==> config.mk <==
export PLATFORM = asap7
export DESIGN_NAME = pyr_frame_ctrl
export DESIGN_NICKNAME = d
export VERILOG_FILES = /design/src/rtl/pyr_pkg.sv /design/src/rtl/pyr_frame_cnt.sv /design/src/rtl/pyr_frame_ctrl.sv
export SDC_FILE = /design/constraint.sdc
export NUM_CORES = 1
export LEC_CHECK = 0
export BUFFER_PORTS_ARGS = -buffer_cell BUFx4_ASAP7_75t_R
export CORE_UTILIZATION = 50
export CORNER = TC
export CTS_CLUSTER_SIZE = 12
export DETAILED_ROUTE_END_ITERATION = 16
export GPL_TIMING_DRIVEN = 0
export HOLD_SLACK_MARGIN = 2.0
export PLACE_DENSITY_LB_ADDON = 0.05
export SYNTH_ARGS = -nofsm -noshare
export SYNTH_HDL_FRONTEND = slang
export SYNTH_SLANG_ARGS = --single-unit
==> constraint.sdc <==
# times in ps, capacitances in fF
create_clock -name clk -period 410 [get_ports clk]
set_clock_uncertainty 10 [all_clocks]
set_input_delay 20.5 -clock clk [delete_from_list [all_inputs] [get_ports clk]]
set_output_delay 20.5 -clock clk [all_outputs]
set_load 2 [all_outputs]
==> src/rtl/pyr_pkg.sv <==
// Shared definitions for the 2x2 averaging pyramid frame sequencer.
package pyr_pkg;

  typedef enum logic [2:0] {
    ST_IDLE,
    ST_RUN,
    ST_FLUSH,
    ST_DONE,
    ST_DRAIN
  } pyr_state_e;

  localparam int unsigned PYR_ROW     = 480;
  localparam int unsigned PYR_COL     = 752;
  localparam int unsigned PYR_IN_W    = 19;
  localparam int unsigned PYR_OUT_W   = 17;
  localparam int unsigned PYR_STALL_W = 20;

endpackage

==> src/rtl/pyr_frame_cnt.sv <==
// Loadable down-counter with zero flag; times both the FLUSH and DRAIN phases.
module pyr_frame_cnt
  import pyr_pkg::*;
#(
  parameter int unsigned W = PYR_IN_W
) (
  input  logic         clk,
  input  logic         rst,
  input  logic         load,
  input  logic [W-1:0] load_val,
  input  logic         dec,
  output logic         zero
);

  logic [W-1:0] cnt;

  // load has priority over decrement; decrement stops at zero
  always_ff @(posedge clk or negedge rst) begin
    if (!rst) begin
      cnt <= '0;
    end else if (load) begin
      cnt <= load_val;
    end else if (dec && (cnt != '0)) begin
      cnt <= cnt - 1'b1;
    end
  end

  assign zero = (cnt == '0);

endmodule

==> src/rtl/pyr_frame_ctrl.sv <==
// Frame sequencer for the 2x2 averaging pyramid stage: gates the stage enable
// from the upstream stream, flushes the last line pair, counts outputs and
// realigns the stage after an abort.
// Optional stall timeout enabled by defining PYR_TIMEOUT_EN.
module pyr_frame_ctrl
  import pyr_pkg::*;
#(
  parameter int unsigned ROW       = PYR_ROW,
  parameter int unsigned COL       = PYR_COL,
  parameter int unsigned FLUSH_CYC = COL,
  parameter int unsigned EXP_OUT   = (ROW / 2) * (COL / 2)
`ifdef PYR_TIMEOUT_EN
  , parameter int unsigned TIMEOUT = 1048576
`endif
) (
  input  logic                 clk,
  input  logic                 rst,
  input  logic                 start,
  input  logic                 abort,
  input  logic                 pix_valid,
  output logic                 pix_ready,
  output logic                 dp_en,
  input  logic                 dp_out_valid,
  output logic                 busy,
  output logic                 frame_done,
  output logic                 err_count,
  output logic                 err_timeout,
  output logic [PYR_OUT_W-1:0] out_cnt
);

  localparam logic [PYR_IN_W-1:0]  FRAME_PIX = PYR_IN_W'(ROW * COL);
  localparam logic [PYR_IN_W-1:0]  FLUSH_LEN = PYR_IN_W'(FLUSH_CYC);
  localparam logic [PYR_OUT_W-1:0] EXP_CNT   = PYR_OUT_W'(EXP_OUT);
  localparam logic [PYR_OUT_W-1:0] OUT_MAX   = '1;

  pyr_state_e           state, state_nxt;
  logic [PYR_IN_W-1:0]  in_cnt;
  logic [PYR_OUT_W-1:0] out_cnt_nxt;
  logic [PYR_IN_W-1:0]  cnt_load_val;
  logic                 cnt_load, cnt_dec, cnt_zero;
  logic                 xfer, start_ok, out_en, timeout_hit;

  // abort drops ready in its own cycle, so the pixel offered then is refused
  assign xfer     = (state == ST_RUN) && pix_valid && !abort;
  assign start_ok = (state == ST_IDLE) && start && !abort;
  assign out_en   = dp_out_valid &&
                    ((state == ST_RUN) || (state == ST_FLUSH) || (state == ST_DONE));
  assign out_cnt_nxt = (out_en && (out_cnt != OUT_MAX)) ? out_cnt + 1'b1 : out_cnt;
  assign busy       = (state != ST_IDLE);
  assign frame_done = (state == ST_DONE);

  pyr_frame_cnt #(.W(PYR_IN_W)) u_cnt (
    .clk      (clk),
    .rst      (rst),
    .load     (cnt_load),
    .load_val (cnt_load_val),
    .dec      (cnt_dec),
    .zero     (cnt_zero)
  );

  // state register
  always_ff @(posedge clk or negedge rst) begin
    if (!rst) state <= ST_IDLE;
    else      state <= state_nxt;
  end

  // next state, stream handshake, stage enable and phase counter control
  always_comb begin
    state_nxt    = state;
    pix_ready    = 1'b0;
    dp_en        = 1'b0;
    cnt_load     = 1'b0;
    cnt_load_val = '0;
    cnt_dec      = 1'b0;
    case (state)
      ST_IDLE: begin
        if (start_ok) state_nxt = ST_RUN;
      end
      ST_RUN: begin
        pix_ready = !abort;
        dp_en     = xfer;
        // counter holds cycles-remaining minus one so zero marks the last cycle
        if (abort || timeout_hit) begin
          state_nxt    = ST_DRAIN;
          cnt_load     = 1'b1;
          cnt_load_val = FRAME_PIX - in_cnt + FLUSH_LEN - 1'b1;
        end else if (xfer && (in_cnt == FRAME_PIX - 1'b1)) begin
          state_nxt    = ST_FLUSH;
          cnt_load     = 1'b1;
          cnt_load_val = FLUSH_LEN - 1'b1;
        end
      end
      ST_FLUSH: begin
        dp_en   = 1'b1;
        cnt_dec = 1'b1;
        // an abort mid-flush keeps the remaining flush count so the stage
        // still lands on (0,0); an abort on the final flush cycle skips DONE
        if (cnt_zero)   state_nxt = abort ? ST_IDLE : ST_DONE;
        else if (abort) state_nxt = ST_DRAIN;
      end
      ST_DONE: begin
        state_nxt = ST_IDLE;
      end
      ST_DRAIN: begin
        dp_en   = 1'b1;
        cnt_dec = 1'b1;
        if (cnt_zero) state_nxt = ST_IDLE;
      end
      default: state_nxt = ST_IDLE;
    endcase
  end

  // input/output pixel counters and the output-count error flag
  always_ff @(posedge clk or negedge rst) begin
    if (!rst) begin
      in_cnt    <= '0;
      out_cnt   <= '0;
      err_count <= 1'b0;
    end else if (start_ok) begin
      in_cnt    <= '0;
      out_cnt   <= '0;
      err_count <= 1'b0;
    end else begin
      if (xfer) in_cnt <= in_cnt + 1'b1;
      out_cnt <= out_cnt_nxt;
      // include a pulse landing in the DONE cycle itself
      if ((state == ST_DONE) && (out_cnt_nxt != EXP_CNT)) err_count <= 1'b1;
    end
  end

`ifdef PYR_TIMEOUT_EN
  localparam logic [PYR_STALL_W-1:0] STALL_LAST = PYR_STALL_W'(TIMEOUT - 1);

  logic [PYR_STALL_W-1:0] stall_cnt;

  // fires on the TIMEOUT-th consecutive RUN cycle without a transfer
  assign timeout_hit = (state == ST_RUN) && !abort && !xfer && (stall_cnt == STALL_LAST);

  // stall counter and sticky timeout flag
  always_ff @(posedge clk or negedge rst) begin
    if (!rst) begin
      stall_cnt   <= '0;
      err_timeout <= 1'b0;
    end else begin
      if (start_ok)         err_timeout <= 1'b0;
      else if (timeout_hit) err_timeout <= 1'b1;
      if ((state != ST_RUN) || xfer || timeout_hit) stall_cnt <= '0;
      else                                          stall_cnt <= stall_cnt + 1'b1;
    end
  end
`else
  assign timeout_hit = 1'b0;
  assign err_timeout = 1'b0;
`endif

endmodule

==> flow_summary.yaml <==
sta:
  holdWs_ps: 6.94
  tightestPinTransition_ps: 92.7
  grt_setup_unrepaired: "true"
  clock.fmax_mhz: 2500
  setup_viol: 0
  min_period_over_period: 0.977
  max_slew_margin: 0.710
  slew_viol_final: 0
  finalHoldViolCount: 0
  period_needed_ps: 401
clock_network:
  cts_inserted_buffers: 9
  cts_root_buffer: "BUFx2"
  cts_tree: "built"
  cts_sinks: 59
  htreeDepth: 3
  clockBufferDepth: 2
  clock_latency_ps: 62
  clk_pin_slew_ps: 30
pwr:
  comb_power_share: 0.490
  power_leakage_nw: 54.1
  power_w: 0.000663
  p_switching_w: 0.000257
  ir_worst_vdd_mv: 5.76
  p_seq_frac: 0.333
  p_clk_frac: 0.177
  swShare: 0.388
  powerDensity_nw_per_um2: 9910
  p_int_w: 0.000406
grt:
  grt_pass1_wl_um: 1790
  overflow: 0
  grt_max_degree: 60
  track_usage: 0.0867
  grt_pass1_vias: 3752
critical_path:
  r2r-end: "in_cnt[18]"
  crit_fanout: 10
  startpoint_type: "flip-flop"
  worst-path-buf-inv: 1
  cp_data_arrival_time_ps: 435
  cpPeakStageDelay_ps: 67
  regToRegStartpoint: "in_cnt[1]"
  crit_top_cell: "OR5x1"
  cp-end-kind: "flip-flop"
  slowest_stage: "DFFASRHQNx1"
  cpLargestDelayFamily: "simple AND/OR/NAND/NOR gates"
  reg2reg_slack_ps: 9
  crit_chain: "OR4x1 > OR5x1 > BUFx6f > OR5x1 > OR5x1 > OR3x1 > XNOR2x1 > AND2x4"
  worst-setup-path-type: "reg -> reg"
  rr_worst_depth: 8
  worst-path-stages: 8
  crit_required_ps: 444
floorplan:
  fp.dieW_um: 12.6
  io_pins: 29
  start_util: 0.506
  row_count: 39
  coreArea_um2: 111
  die_y_um: 12.6
  fp.dieArea_um2: 159
routing:
  postRouteAntennaNets: 0
  wl_m3_um: 580
  via_count: 4140
  avgRoutedWirePerCell_um: 1.84
  vias_per_cell: 6.87
  wl_um: 1110
  dr.pass1.iters: 3
  wl_m4_um: 85
  wl_m2_um: 413
  drc_errors: 0
  drt_iter0_drc: 104
placement:
  place_inst: 572
  dp_hpwl_um: 807
  place_congestion: 0.537
  dpl_cell_area_um2: 63.9
  io_buffers: 27
job:
  cap_violations: 0
logic_synthesis:
  synth.area.top_cells: "DFFASRHQNx1 40%, XNOR2x2 6.5%, AND3x1 5.4%"
  synth_top_cell_by_area: "DFFASRHQNx1"
  asyncSetResetFlopFracSynth: 1.00
  synth_area_um2: 56.4
  post-synth-top-count-cell: "DFFASRHQNx1"
  avgSynthCellArea_um2: 0.138
  synth_top_cell_area_share: 0.397
  synth_top_cells_by_count: "59 x DFFASRHQNx1, 35 x AND3x1, 32 x INVx1"
  yosys_warnings: 1
  synthCells: 409
  synthFlopType: "DFFASRHQNx1"
  synth_cell_types: 34
  ys_seq_elements: 59
  ys_seq_area_frac: 0.397
final_layout:
  syn_to_final_growth_pct: 18.8
  design_area_um2: 67.0
  fin_cells: 603
  post-route-util: 0.601
  insertedDiodeCount: 0
  layout-drive-gt1-share: 0.324
  fillers: 651
  layout.nets: 527
run_status:
  status: "finished, final reports clean"
min_path:
  hold_class: "in -> async"
[worst max-delay path by stage]
stage	startpoint	endpoint	slack, ps
final	in_cnt[1]	in_cnt[18]	9
after detailed placement	in_cnt[0]	in_cnt[18]	-17
after CTS	in_cnt[0]	in_cnt[18]	-3
after global placement	in_cnt[0]	in_cnt[18]	-16
after global routing	state[1]	in_cnt[18]	-0.7
after floorplan	in_cnt[0]	in_cnt[18]	5
[power groups by stage]
stage | Sequential, W | Combinational (W) | Clock (W)
2_1_floorplan | 0.000222 | 0.000254 | 0
3_3_place_gp | 0.000229 | 0.000304 | 0
3_5_place_dp | 0.000230 | 0.000306 | 0
4_1_cts | 0.000221 | 0.000321 | 0.000119
5_1_grt | 0.000224 | 0.000340 | 0.000125
6_report | 0.000221 | 0.000325 | 0.000117
[state kept, by name, indices dropped and copies added, names as in the netlist]
name	cells
u_cnt.cnt	19
state	3
err_count	1
in_cnt	19
out_cnt	17
[metrics by stage]
step / TNS (ps) / setup WS, ps
floorplan: 0 / 4.85
global placement: -32.6 / -16.4
detailed placement: -38.3 / -16.8
CTS: -2.99 / -2.99
global route: -0.662 / -0.662
finish: 0 / 9.34
[metal layers]
| layer | global-route usage | up-vias | part of all wire |
|---|---|---|---|
| M7 | 0 | - | 0 |
| M6 | 0 | 0 | 0 |
| M5 | 0.0306 | 0 | 0.026 |
| M4 | 0.0183 | 27 | 0.077 |
| M3 | 0.182 | 229 | 0.52 |
| M2 | 0.193 | 2294 | 0.37 |
| M1 | - | 1590 | - |
[repair_timing]
action,4_1_cts,5_1_grt
pin swaps,2,3
hold buffers,5,2
hold endpoints to repair,61,2
setup buffers,7,2
setup endpoints to repair,4,4
[kinds of logic (layout without fill, tap and decap cells)]
group | after synthesis | after routing | share of synthesized area
other | 2 | 60 | 0.00155
flip-flops | 59 | 59 | 0.397
AO/OA/AOI/OAI | 72 | 72 | 0.143
XOR/XNOR | 33 | 33 | 0.0942
AND/OR/NAND/NOR | 188 | 188 | 0.310
buffers and inverters | 55 | 113 | 0.0548
[cell type report]
type | instances | area (µm²) | share of cell area
sequential | 59 | 22.4 | 0.334
timing repair buffer | 43 | 4.16 | 0.0621
multi-input combinational | 293 | 30.9 | 0.461
tap | 78 | 2.27 | 0.0340
inverter | 32 | 1.40 | 0.0209
clock buffer | 14 | 1.43 | 0.0213
buffer | 23 | 1.78 | 0.0266
tie | 60 | 2.62 | 0.0392
clock inverter | 1 | 0.0729 | 0.00109
[worst reg2reg max path: cells and delay by family (launching register included)]
family | cells | stage delay (ps)
XOR/XNOR | 1 | 16
buffers and inverters | 1 | 25
flip-flops | 1 | 67
AND/OR/NAND/NOR | 6 | 266
[layout by cell type (no fill, tap or decap), types with 2 or more instances in the layout]
cell,instances
OR3x1,21
OAI21x1,9
AND4x1,12
XNOR2x2,23
AOI21x1,7
DFFASRHQNx1,59
AND2x2,25
OR4x1,11
BUFx4,27
AO21x1,30
AND5x1,6
NAND2x1,31
AO22x1,2
OR5x1,10
TIEHIx1,59
XOR2x2,9
BUFx8,5
AND3x1,35
BUFx2,36
OR2x2,18
AO32x1,5
NOR2x1,14
AOI211x1,5
OAI22x1,2
BUFx3,11
OA21x2,3
AND4x2,2
INVx1,32
OA211x2,6
No activity file was read; power rests on OpenSTA's default activity.
